### src/rtl/packet_injector.sv
// Host-side ingress loader: the host pushes bytes into three lane FIFOs over an
// Avalon-MM style slave port; each lane drains into a valid/ready output stage.
module packet_injector #(
    parameter int DEPTH = 16,
    parameter int CW    = $clog2(DEPTH) + 1
) (
    input  logic       clk,
    input  logic       reset,
    input  logic       chipselect,
    input  logic       write,
    input  logic       read,
    input  logic [2:0] address,
    input  logic [7:0] writedata,
    output logic [7:0] readdata,
    output logic [7:0] out_data1,
    output logic [7:0] out_data2,
    output logic [7:0] out_data3,
    output logic       out_valid1,
    output logic       out_valid2,
    output logic       out_valid3,
    input  logic       out_ready1,
    input  logic       out_ready2,
    input  logic       out_ready3
);

    localparam int NL = 3;
    localparam int PW = $clog2(DEPTH);
    localparam logic [CW-1:0] FULL_CNT = CW'(DEPTH);

    typedef enum logic {IDLE, HOLD} lane_state_e;

    logic [7:0]    mem_q   [NL][DEPTH];
    logic [PW-1:0] wptr_q  [NL];
    logic [PW-1:0] wptr_d  [NL];
    logic [PW-1:0] rptr_q  [NL];
    logic [PW-1:0] rptr_d  [NL];
    logic [CW-1:0] cnt_q   [NL];
    logic [CW-1:0] cnt_d   [NL];
    lane_state_e   state_q [NL];
    lane_state_e   state_d [NL];
    logic [7:0]    odata_q [NL];
    logic [7:0]    odata_d [NL];
    logic [2:0]    en_q, en_d;
    logic [2:0]    ovf_q, ovf_d;
    logic [7:0]    readdata_q, readdata_d;

    logic          wr, rd, flush;
    logic [NL-1:0] ready, push, push_ok, pop, full, nonempty, lane_empty;

    assign wr    = chipselect && write;
    assign rd    = chipselect && read;
    assign flush = wr && (address == 3'd3) && writedata[7];
    assign ready = {out_ready3, out_ready2, out_ready1};

    // NOTE: every always_comb output gets a default first so no path can infer a latch.
    always_comb begin
        en_d = en_q;
        if (wr && address == 3'd3) en_d = writedata[2:0];

        ovf_d = ovf_q;
        if (wr && address == 3'd5) ovf_d = ovf_q & ~writedata[2:0];

        for (int i = 0; i < NL; i++) begin
            full[i]     = (cnt_q[i] == FULL_CNT);
            nonempty[i] = (cnt_q[i] != '0);
            push[i]     = wr && (address == 3'(i));
            push_ok[i]  = push[i] && !full[i] && !flush;
            // A full-FIFO push is dropped even if a pop frees a slot this cycle; set beats W1C.
            if (push[i] && full[i]) ovf_d[i] = 1'b1;

            pop[i]     = 1'b0;
            state_d[i] = state_q[i];
            odata_d[i] = odata_q[i];
            case (state_q[i])
                IDLE: if (en_q[i] && nonempty[i]) pop[i] = 1'b1;
                HOLD: if (ready[i]) begin
                    if (en_q[i] && nonempty[i]) pop[i] = 1'b1;
                    else                        state_d[i] = IDLE;
                end
                default: state_d[i] = IDLE;
            endcase
            if (pop[i]) begin
                odata_d[i] = mem_q[i][rptr_q[i]];
                state_d[i] = HOLD;
            end

            wptr_d[i] = wptr_q[i] + PW'(push_ok[i]);
            rptr_d[i] = rptr_q[i] + PW'(pop[i]);
            cnt_d[i]  = cnt_q[i] + CW'(push_ok[i]) - CW'(pop[i]);

            if (flush) begin
                pop[i]     = 1'b0;
                wptr_d[i]  = '0;
                rptr_d[i]  = '0;
                cnt_d[i]   = '0;
                state_d[i] = IDLE;
                odata_d[i] = '0;
            end

            lane_empty[i] = !nonempty[i] && (state_q[i] == IDLE);
        end

        readdata_d = readdata_q;
        if (rd) begin
            case (address)
                3'd0:    readdata_d = 8'(cnt_q[0]);
                3'd1:    readdata_d = 8'(cnt_q[1]);
                3'd2:    readdata_d = 8'(cnt_q[2]);
                3'd3:    readdata_d = {5'b0, en_q};
                3'd4:    readdata_d = {2'b00, ovf_q, lane_empty};
                default: readdata_d = 8'd252;
            endcase
        end
    end

    // NOTE: sequential state uses non-blocking assignments so every flop samples pre-edge values.
    always_ff @(posedge clk) begin
        if (reset) begin
            en_q       <= '0;
            ovf_q      <= '0;
            readdata_q <= '0;
            for (int i = 0; i < NL; i++) begin
                wptr_q[i]  <= '0;
                rptr_q[i]  <= '0;
                cnt_q[i]   <= '0;
                state_q[i] <= IDLE;
                odata_q[i] <= '0;
            end
        end else begin
            en_q       <= en_d;
            ovf_q      <= ovf_d;
            readdata_q <= readdata_d;
            for (int i = 0; i < NL; i++) begin
                wptr_q[i]  <= wptr_d[i];
                rptr_q[i]  <= rptr_d[i];
                cnt_q[i]   <= cnt_d[i];
                state_q[i] <= state_d[i];
                odata_q[i] <= odata_d[i];
            end
        end
    end

    // NOTE: FIFO storage is not reset; occupancy gates every read so stale entries are never seen.
    always_ff @(posedge clk) begin
        for (int i = 0; i < NL; i++) begin
            if (push_ok[i]) mem_q[i][wptr_q[i]] <= writedata;
        end
    end

    assign readdata   = readdata_q;
    assign out_data1  = odata_q[0];
    assign out_data2  = odata_q[1];
    assign out_data3  = odata_q[2];
    assign out_valid1 = (state_q[0] == HOLD);
    assign out_valid2 = (state_q[1] == HOLD);
    assign out_valid3 = (state_q[2] == HOLD);

endmodule

### config.mk
export PLATFORM = asap7
export DESIGN_NAME = packet_injector
export DESIGN_NICKNAME = d
export VERILOG_FILES = /design/src/rtl/packet_injector.sv
export SDC_FILE = /design/constraint.sdc
export NUM_CORES = 1
export LEC_CHECK = 0
export BUFFER_PORTS_ARGS = -buffer_cell BUFx2_ASAP7_75t_R
export CAP_MARGIN = 30
export CORE_UTILIZATION = 50
export CORNER = TC
export CTS_CLUSTER_SIZE = 40
export DETAILED_ROUTE_END_ITERATION = 6
export PLACE_DENSITY = 0.68
export SYNTH_ARGS = -nofsm -noshare
export SYNTH_HDL_FRONTEND = slang
export SYNTH_SLANG_ARGS = --single-unit
### constraint.sdc
# times in ps, capacitances in fF
create_clock -name clk -period 380 [get_ports clk]
set_clock_uncertainty 15 [all_clocks]
set_input_delay 76 -clock clk [delete_from_list [all_inputs] [get_ports clk]]
set_output_delay 76 -clock clk [all_outputs]
set_load 2 [all_outputs]
Word level (Yosys, flattened, before mapping)
Memory sizes are Yosys's and may differ from the RTL's.
Cells that the tools add are included.
Operators by class
  bitwise logic cells: 26
  eq/ne operators: 8
  reduce and logical (&&, ||, !) cells: 42
  multiplexer cells: 86
  order comparisons: 9
  add/sub/neg operators: 12
Operators by type and width (count)
  128-bit two-way mux: 7
  128-bit OR reduction: 2
  8-bit two-way mux: 18
  8-bit binary-select mux with 4-bit select: 3
  8-bit demux with 4-bit select: 3
  4-bit two-way mux: 12
  8-bit case mux with 5 select lines: 1
  5-bit >= comparator (second input constant): 6
  1-bit two-way mux: 30
  5-bit two-way mux: 6
  4-bit NOT with 5-bit output: 6
  1-bit logical AND: 26
  4-bit by 1-bit adder with 4-bit output: 6
  5-bit by 1-bit adder with 5-bit output: 3
  5-bit == test (second input constant): 3
  5-bit by 1-bit < comparator with 1-bit output (second input constant): 3
  1-bit OR: 15
  5-bit nonzero test: 3
  5-bit by 1-bit subtractor with 5-bit output: 3
  1-bit logical NOT: 7
  3-bit by 2-bit == test with 1-bit output (second input constant): 2
  3-bit == test (second input constant): 2
  1-bit case mux with 2 select lines: 3
  2-bit nonzero test: 3
  7 further kinds: 10
Word-level totals
  word-level logic and storage cells: 194
  memories: 6
  output and inout bits: 35
  register bits: 14
  input bits: 19
  RAM bits: 450
Memories
  mem_q: words 3, width 128, read ports 3, clocked after Yosys merged registers in 0, wr ports 1, line 32  | logic [7:0] mem_q [NL][DEPTH];
  odata_q: words 3, width 8, read ports 3, clocked after Yosys merged registers in 0, wr ports 3, line 41  | logic [7:0] odata_q [NL];
  cnt_q: words 3, width 5, read ports 3, clocked after Yosys merged registers in 0, wr ports 3, line 37  | logic [CW-1:0] cnt_q [NL];
  rptr_q: words 3, width 4, read ports 3, clocked after Yosys merged registers in 0, wr ports 3, line 35  | logic [PW-1:0] rptr_q [NL];
  wptr_q: words 3, width 4, read ports 3, clocked after Yosys merged registers in 0, wr ports 3, line 33  | logic [PW-1:0] wptr_q [NL];
  state_q: words 3, width 1, read ports 3, clocked after Yosys merged registers in 0, wr ports 3, line 39  | lane_state_e state_q [NL];

Logic depth before layout (Yosys ltp)
Gate-level depths: netlist (run 1).
  word-level depth: 10
  gate-level depth with buffers: 12
  depth with buffers taken out: 11

Worst setup path after synthesis (run 1)
Ideal clock, no wire load.
  path type: reg2reg
  from: mem cnt_q[0][6] (netlist name)
  to: mem cnt_q[0][9] (netlist name)
  cell stages (with the launch flop): 12
  required time: 347.7 ps
  path slack: -22.7 ps
  arrival: 370.5 ps
  path buffers: 1
  period minus slack after synthesis: 402.7 ps
  library setup time: 17.3 ps
  path through: DFFHQNx1 -> BUFx2 -> AND5x1 -> OR3x1 -> INVx1 -> AND2x2 -> FAx1 -> INVx1 -> OR4x1 -> OA21x2 -> XNOR2x2 -> AND2x2
RTL lines (line)
  start: declaration: 37

==> metrics.csv, run 1 <==
metric,value,unit
sum of buffers and inverters on the critical path,1,
area of the multi-input gates,158,sq um
post-route ant nets,0,
CTS Buffer Depth,3,
Max IR drop VDD,4.14,mV
worst-margin pin slew,204,ps
PortBufs,53,
via/cell ratio,7.78,
CTS Buf Count,26,
library cells used by synthesis,37,
crit-path max FO,81,
post-layout instance area,341,sq um
Sequential cell area,135,sq um
first-pass GRT wire length,9990,um
Hold Path Class,in -> reg,
placed instance area,330,sq um
P&R area growth vs syn,4.99,%
largest net degree at the start of global routing,133,
Synth top area share,41.5,%
min cycle time layout,377,ps
Initial DRC Count,516,
CP peak stage delay,74,ps
Synth area leaders,"DFFHQNx1 42%, NAND2x1 16%, OA21x2 12%, OA211x2 8.0%, INVx1 3.5%",
grt total ovfl,0,
f_max,2660,MHz
# setup viols final,0,
crit path DAT,447,ps
Die Area,756,sq um
Tcrit/Tclk final,99.1,%
Critical-path top delay cell,DFFHQNx3,
Vias,21509,
Mapped Cells,2539,
syn_nets,2561,
Post-Syn Area,325,sq um
final slew viol count,0,
CTS root buf,BUFx8,
TritonCTS clock tree,done,
clock latency on the worst-skew pair,97,ps
Max Used Layer,M5,
I/O pin total,54,
routed wl M4,460,um
Max Cap Viol,0,
sequential share of the synthesized area,41.5,%
Crit path max-delay family,compound AO/OA/AOI/OAI gates,
std cell rows,94,
dpl ws,-5.08,ps
M3 wire length,3120,um
total wire length,6370,um
crit path cell chain,BUFx10 -> OA211x2 -> OA33x2 -> AO21x1 -> OA211x2,
CP Class,reg -> reg,
pwr/cell area,8280,nW/um^2
die width,27.5,um
Worst Setup Start Kind,flip-flop,
slew margin rel.,36.3,%
H-tree level count,1,
drc violations,0,
clk slew on worst S/H paths,18,ps
Total GRT Usage,9.88,%
CP most frequent cell,OA211x2,
wire per inst,2.30,um
CTS sink count,463,
HPWL after DPL,4240,um
dominant cell type by area after synthesis,DFFHQNx1,
status,completed,
fin nets,2531,
"Avg Cell Area, Syn",0.128,sq um
final worst slack,3.47,ps
asr flop ratio synth,0,%
DRT M2 WL,2660,um
vias in the first global route,19182,
Fillers,3278,
# diodes,0,
share of cells above drive strength 1,38.8,%
Pleak,370,nW
final hold violations,0,
placed insts,2708,
Starting Density,50.4,%
DRT Pass-1 Iters,4,
"FF+latch count, synth",463,
Synthesis Warnings,7,
Layout Cells excl Fill,2764,
Die Y-Extent,27.5,um
core area,646,sq um
gpl congestion,0.573,
ys flop type,DFFHQNx1,
"Req. time, crit path",450,ps
Critical Path Sink Type,flip-flop,
-- per-layer routing --
metal  up-vias  GRT usage [%]
M7           -              0
M6           0              0
M5           0           1.46
M4          98           1.19
M3         985           20.1
M2       12027           25.2
M1        8399              -
-- layout by cell type (no fill, tap or decap), drive strengths merged --
cell,n
INV,269
OA222,2
AND3,28
OR4,43
XOR2,7
OA33,44
NAND3,1
OA21,386
AOI221,1
AOI211,5
OAI21,7
FA,3
NAND2,607
NOR3,3
OR5,22
AO21,50
BUF,226
XNOR2,19
OA31,2
AND2,36
OR3,26
AO31,1
AOI21,6
AO32,1
AND4,3
DFFHQN,463
OA22,2
NOR2,22
OA211,222
AND5,6
OR2,15
-- flip-flops by register name, summed over array words and instances, names as in the netlist --
signal and flops:
cnt_q 15, en_q 3, mem_q 384, odata_q 24, ovf_q 3, readdata 7
rptr_q 12, state_q 3, wptr_q 12
-- area by class of cell --
type | count | area share (%)
inverter | 263 | 3.39
tap | 236 | 2.02
multi-input combinational | 1570 | 46.3
clock inverter | 6 | 0.149
sequential | 463 | 39.6
timing repair buffer | 185 | 5.49
clock buffer | 41 | 3.12
-- tightest hold or removal path, stage by stage --
cell and delay, ps:
BUFx2 13, BUFx2 30, AOI21x1 13
-- synthesized netlist by cell type, drive strengths merged (3+ instances only) --
master,count
AND2,36
AND3,28
AND4,3
AND5,6
AO21,50
AOI21,6
AOI211,5
BUF,243
DFFHQN,463
FA,3
INV,263
NAND2,607
NOR2,22
NOR3,3
OA21,386
OA211,222
OA33,44
OAI21,7
OR2,15
OR3,26
OR4,43
OR5,22
XNOR2,19
XOR2,7
-- path summary, 6_finish.rpt --
| path | startpoint | endpoint | depth (start not counted) | slack [ps] |
|---|---|---|---|---|
| setup reg to reg | rptr_q[0][4] | odata_q[0][15] | 5 | 3 |
| hold / removal | reset | ovf_q[1] | 3 | 7 |
| setup / recovery | rptr_q[0][4] | odata_q[0][15] | 5 | 3 |
| hold reg to reg | readdata[6] | readdata[6] | 1 | 44 |
-- power by group --
part | switching (mW) | internal [mW]
logic | 0.0906 | 0.112
registers | 0.0284 | 1.50
clock network | 0.509 | 0.590
total | 0.628 | 2.20
-- through the flow --
step	power, mW	utilization [%]	hold WS [ps]	setup TNS [ps]
after floorplan	1.74	-	41.3	-8.80
after CTS	2.84	52.8	2.78	0
after global placement	1.77	51.0	43.4	-2.47
after detailed placement	1.77	51.0	43.1	-5.08
final	2.83	52.9	7.23	0
after global routing	2.88	52.9	3.37	-2.60
-- what timing repair did --
item / 4_1_cts / 5_1_grt
endpoints found under the setup margin: 0 / 10
hold endpoints to repair: 10 / 0
hold buffers: 4 / 0
gates resized for setup: 0 / 0
setup buffers: 0 / 5
-- kinds of logic after synthesis --
family | count (synthesis) | share of synthesized area (%)
flops | 463 | 41.5
xor+xnor | 26 | 1.28
fa+ha+maj | 3 | 0.188
compound gates | 729 | 24.6
buf+inv | 506 | 9.98
simple gates | 812 | 22.4
No activity file was read; power rests on OpenSTA's default activity.
==> inputs of run 2 (changes only) <==
--- a/config.mk
+++ b/config.mk
@@ -7,11 +7,13 @@
 export LEC_CHECK = 0
 export BUFFER_PORTS_ARGS = -buffer_cell BUFx2_ASAP7_75t_R
 export CAP_MARGIN = 30
-export CORE_UTILIZATION = 50
+export CELL_PAD_IN_SITES_DETAIL_PLACEMENT = 0
+export CELL_PAD_IN_SITES_GLOBAL_PLACEMENT = 1
+export CORE_UTILIZATION = 46
 export CORNER = TC
 export CTS_CLUSTER_SIZE = 40
 export DETAILED_ROUTE_END_ITERATION = 6
-export PLACE_DENSITY = 0.68
+export PLACE_DENSITY = 0.76
 export SYNTH_ARGS = -nofsm -noshare
 export SYNTH_HDL_FRONTEND = slang
 export SYNTH_SLANG_ARGS = --single-unit
==> metrics.csv, run 2 (same netlist as run 1, synthesis figures left out) <==
metric,value,unit,change
Max IR drop VDD,4.35,mV,was 4.14 mV
CTS root buf,BUFx8,,unchanged
Hold WS,7.94,ps,was 7.23 ps
most frequent cells in the layout,"606 x NAND2x1, 459 x DFFHQNx1, 386 x OA21x2, 257 x INVx1, 222 x OA211x2",,unchanged
"Most Used Layer, Global Route",M2,,unchanged
CTS Buffer Depth,3,,unchanged
Pleak,371,nW,was 370 nW
vias in the first global route,18868,,was 19182
grt M4 use,1.16,%,was 1.19%
"Req. time, crit path",445,ps,was 450 ps
f_max,2690,MHz,was 2660 MHz
DRT Pass-1 Iters,4,,unchanged
final slew viol count,0,,unchanged
Worst Setup Start Kind,flip-flop,,unchanged
I/O pin total,54,,unchanged
Critical R2R Launch,state_q[0][1],,was rptr_q[0][4]
H-tree level count,1,,unchanged
global routing usage on M2,22.9,%,was 25.2%
final worst slack,8.91,ps,was 3.47 ps
hold wc startpoint,writedata[6],,was reset
min cycle time layout,371,ps,was 377 ps
P&R area growth vs syn,5.28,%,was 4.99%
Worst setup startpoint,state_q[0][1],,was rptr_q[0][4]
via/cell ratio,7.68,,was 7.78
Crit path max-delay family,simple AND/OR/NAND/NOR gates,,was compound AO/OA/AOI/OAI gates
max FFs per register,384,,unchanged
CTS Buf Count,26,,unchanged
# diodes,0,,unchanged
Initial DRC Count,442,,was 516
pwr/cell area,8270,nW/um^2,was 8280 nW/um^2
worst-margin pin slew,200,ps,was 204 ps
Max Cap Viol,0,,unchanged
drc violations,0,,unchanged
std cell rows,98,,was 94
status,completed,,unchanged
total wire length,6430,um,was 6370 um
grt total ovfl,0,,unchanged
Critical Path Sink Type,flip-flop,,unchanged
Hold Path Stages,2,,was 3
TritonCTS clock tree,done,,unchanged
HPWL after DPL,4270,um,was 4240 um
CTS sink count,463,,unchanged
crit path DAT,436,ps,was 447 ps
crit path cell chain,NOR2x1 -> OR3x1 -> XOR2x2 -> NAND2x1 -> FAx1 -> INVx1 -> OR4x1 -> OA21x2 -> XNOR2x2 -> AND2x2,,was BUFx10 -> OA211x2 -> OA33x2 -> AO21x1 -> OA211x2
CP Class,reg -> reg,,unchanged
flop2flop setup slack,9,ps,was 3 ps
RSZ-0062 raised after global routing,false,,
PortBufs,53,,unchanged
first-pass GRT wire length,9890,um,was 9990 um
final hold violations,0,,unchanged
slew margin rel.,37.6,%,was 36.3%
fin nets,2532,,was 2531
Total GRT Usage,9.13,%,was 9.88%
Vias,21310,,was 21509
die width,28.6,um,was 27.5 um
crit-path max FO,4,,was 81
Tcrit/Tclk final,97.7,%,was 99.1%
dpl ws,-2.95,ps,was -5.08 ps
"most common cell after layout, fill and taps aside",NAND2x1,,unchanged
share of cells above drive strength 1,38.8,%,about the same
Fillers,3528,,was 3278
Die Y-Extent,28.6,um,was 27.5 um
Levels on crit path,10,,was 5
Global Route M3 Usage,18.9,%,was 20.1%
post-route ant nets,0,,unchanged
wire per inst,2.32,um,was 2.30 um
clock latency on the worst-skew pair,101,ps,was 97 ps
Starting Density,46.4,%,was 50.4%
largest net degree at the start of global routing,84,,was 133
sum of buffers and inverters on the critical path,1,,unchanged
CP peak stage delay,63,ps,was 74 ps
Critical-path top delay cell,DFFHQNx1,,was DFFHQNx3
core area,702,sq um,was 646 sq um
Hold Path Class,in -> reg,,unchanged
worst reg-to-reg path cell count,10,,was 5
gpl congestion,0.554,,was 0.573
clk slew on worst S/H paths,21,ps,was 18 ps
Die Area,817,sq um,was 756 sq um
# setup viols final,0,,unchanged
## run 2: cell count changes in the layout (fill, tap and decap cells not counted), sizes merged
cell	delta
BUF	+2
INV	-2
CKINVDC	+1
## run 2: layout make-up
class / instances / area, sq um / area share [%]
well taps: 246 / 7.17 / 2.10
clock buffers: 42 / 10.7 / 3.12
flip-flops and latches: 463 / 135 / 39.5
inverters: 263 / 11.6 / 3.39
multi-input cells: 1570 / 158 / 46.1
clock inverters: 5 / 0.729 / 0.213
repair buffers: 186 / 19.1 / 5.59
## run 2: timing repair
action | in CTS | in global routing
setup endpoints to repair | 0 | 1
hold endpoints to repair | 10 | 0
gates resized for setup | 0 | 0
setup buffers | 0 | 1
hold buffers | 6 | 0
## run 2: power breakdown
group	switching, mW	internal [mW]
registers	0.0282	1.49
logic	0.0916	0.113
clock network	0.510	0.593
total	0.630	2.20
## run 2: layer usage
| metal | part of all wire (%) | routed length [um] |
|---|---|---|
| M6 | 0 | 0 |
| M5 | 1.8 | 116 |
| M7 | 0 | 0 |
| M2 | 43 | 2750 |
| M4 | 6.5 | 415 |
| M3 | 49 | 3150 |
## run 2: worst paths after layout
| check | endpoint |
|---|---|
| min | mem_q[0][326] |
| max | cnt_q[0][9] |
| min reg2reg | readdata[3] |
| max reg2reg | cnt_q[0][9] |
## run 2: stage by stage
stage	area [sq um]	std cells	utilization [%]	total power, mW	setup TNS [ps]
CTS	342	2774	48.8	2.85	0
global placement	330	2721	47.1	1.77	-4.04
detailed placement	330	2721	47.1	1.78	-2.95
global route	342	2775	48.8	2.89	0
floorplan	326	2539	-	1.74	-8.80
finish	342	2775	48.8	2.83	0
==> inputs of run 3 (changes only) <==
--- a/config.mk
+++ b/config.mk
@@ -13,6 +13,7 @@
 export CORNER = TC
 export CTS_CLUSTER_SIZE = 40
 export DETAILED_ROUTE_END_ITERATION = 6
+export MAX_ROUTING_LAYER = M5
 export PLACE_DENSITY = 0.76
 export SYNTH_ARGS = -nofsm -noshare
 export SYNTH_HDL_FRONTEND = slang
==> metrics.csv, run 3 (same netlist as run 1, synthesis figures left out) <==
metric,value,unit,change
Worst Setup Start Kind,flip-flop,,unchanged
Starting Density,46.4,%,unchanged
crit-path max FO,5,,was 4
Power Total,2.82,mW,was 2.83 mW
register share of total power,54.1,%,was 53.8%
crit path cell chain,AND5x2 -> NOR3x1 -> XNOR2x2 -> AND2x2 -> FAx1 -> BUFx3 -> XNOR2x2 -> XNOR2x2 -> AND3x1,,was NOR2x1 -> OR3x1 -> XOR2x2 -> NAND2x1 -> FAx1 -> INVx1 -> OR4x1 -> OA21x2 -> XNOR2x2 -> AND2x2
worst-margin pin slew,200,ps,about the same
Total GRT Usage,11.9,%,was 9.13%
Switch Pwr,0.634,mW,was 0.630 mW
largest net degree at the start of global routing,84,,unchanged
CTS Buf Count,26,,unchanged
Fillers,3545,,was 3528
PortBufs,53,,unchanged
Tcrit/Tclk final,97.6,%,was 97.7%
Hold WS,4.13,ps,was 7.94 ps
worst reg-to-reg path cell count,9,,was 10
via/cell ratio,7.68,,about the same
Clock Power Share,38.7,%,was 39.0%
Critical-path top delay cell,DFFHQNx1,,unchanged
# setup viols final,0,,unchanged
final worst slack,9.30,ps,was 8.91 ps
"most common cell after layout, fill and taps aside",NAND2x1,,unchanged
vias in the first global route,18874,,was 18868
post_cts resized,0,,unchanged
hold wc startpoint,reset,,was writedata[6]
P&R area growth vs syn,5.08,%,was 5.28%
f_max,2700,MHz,was 2690 MHz
die width,28.6,um,unchanged
Die Y-Extent,28.6,um,unchanged
Die Area,817,sq um,unchanged
final hold violations,0,,unchanged
routed wl M4,369,um,was 415 um
status,completed,,unchanged
first-pass GRT wire length,9940,um,was 9890 um
I/O pin total,54,,unchanged
drc violations,0,,unchanged
RSZ-0062 raised after global routing,false,,unchanged
pwr/cell area,8250,nW/um^2,was 8270 nW/um^2
Initial DRC Count,519,,was 442
TritonCTS clock tree,done,,unchanged
grt total ovfl,0,,unchanged
CP Class,reg -> reg,,unchanged
fin nets,2529,,was 2532
Max Used Layer,M5,,unchanged
Pleak,370,nW,was 371 nW
min cycle time layout,371,ps,about the same
std cell rows,98,,unchanged
Cell Int Power,2.18,mW,was 2.20 mW
CP most frequent cell,XNOR2x2,,
flop2flop setup slack,9,ps,about the same
"Req. time, crit path",455,ps,was 445 ps
power share of the combinational group,7.2,%,about the same
M3 wire length,3100,um,was 3150 um
Crit path max-delay family,simple AND/OR/NAND/NOR gates,,unchanged
# diodes,0,,unchanged
Sequential cell area,135,sq um,unchanged
max FFs per register,384,,unchanged
most frequent cells in the layout,"606 x NAND2x1, 459 x DFFHQNx1, 386 x OA21x2, 257 x INVx1, 222 x OA211x2",,unchanged
wire per inst,2.31,um,was 2.32 um
Max Cap Viol,0,,unchanged
CTS sink count,463,,unchanged
sum of buffers and inverters on the critical path,1,,unchanged
Hold Path Stages,3,,was 2
clk slew on worst S/H paths,20,ps,was 21 ps
final slew viol count,0,,unchanged
Hold Crit Endpoint,ovf_q[0],,was mem_q[0][326]
CTS root buf,BUFx8,,unchanged
gpl congestion,0.597,,was 0.554
CTS Buffer Depth,3,,unchanged
area of the multi-input gates,158,sq um,unchanged
Critical R2R Launch,cnt_q[0][13],,was state_q[0][1]
clock latency on the worst-skew pair,100,ps,was 101 ps
DRT Pass-1 Iters,4,,unchanged
DRT M2 WL,2830,um,was 2750 um
Max IR drop VDD,4.16,mV,was 4.35 mV
RR Endpoint,cnt_q[0][12],,was cnt_q[0][9]
setup TNS,0,ps,unchanged
post-route ant nets,0,,unchanged
CP peak stage delay,67,ps,was 63 ps
crit path DAT,445,ps,was 436 ps
Vias,21284,,was 21310
share of cells above drive strength 1,38.7,%,was 38.8%
slew margin rel.,37.6,%,about the same
Hold Path Class,in -> reg,,unchanged
total wire length,6400,um,was 6430 um
Switching Share,22.5,%,was 22.3%
Critical Path Sink Type,flip-flop,,unchanged
core area,702,sq um,unchanged
final core occ,48.7,%,was 48.8%
dpl ws,-3.27,ps,was -2.95 ps
H-tree level count,1,,unchanged
HPWL after DPL,4250,um,was 4270 um
run 3: through the flow:
stage                     instance area (sq um)  instances
final                                       342       2773
after global routing                        342       2773
after CTS                                   342       2773
after detailed placement                    330       2721
after global placement                      330       2721
after floorplan                             326       2539
run 3: layer usage:
layer / global-route usage (%) / vias to the layer above
M1: - / 8396
M2: 23.5 / 11991
M3: 18.7 / 813
M4: 0.961 / 84
M5: 1.25 / 0
M6: - / 0
M7: - / -
run 3: worst max path at each step:
stage	from	to	slack [ps]	cells after the start
after CTS	cnt_q[0][13]	cnt_q[0][12]	10	9
after detailed placement	out_ready2	cnt_q[0][9]	-3	11
final	cnt_q[0][13]	cnt_q[0][12]	9	9
after global routing	cnt_q[0][13]	cnt_q[0][12]	0.3	9
after global placement	out_ready2	cnt_q[0][9]	-4	11
after floorplan	address[0]	cnt_q[0][14]	-6	12
run 3: what timing repair did:
action / in CTS / in global routing
setup buffers: 0 / 0
endpoints found under the hold margin: 10 / 0
hold buffers: 4 / 0
run 3: tightest hold or removal path, stage by stage:
cell and delay [ps]:
BUFx2 13, BUFx2 30, AOI21x1 14
run 3: power by group through the flow:
| stage | Clock (mW) | Sequential, mW | Combinational [mW] |
|---|---|---|---|
| 6_report | 1.09 | 1.52 | 0.204 |
| 5_1_grt | 1.14 | 1.52 | 0.214 |
| 4_1_cts | 1.10 | 1.52 | 0.205 |
| 3_5_place_dp | 0 | 1.57 | 0.203 |
| 3_3_place_gp | 0 | 1.57 | 0.202 |
| 2_1_floorplan | 0 | 1.57 | 0.170 |
run 3: layout make-up:
type | count | share of cell area (%)
inverter | 263 | 3.39
tap | 246 | 2.10
clock inverter | 6 | 0.162
clock buffer | 42 | 3.06
timing repair buffer | 183 | 5.53
multi-input combinational | 1570 | 46.2
sequential | 463 | 39.5
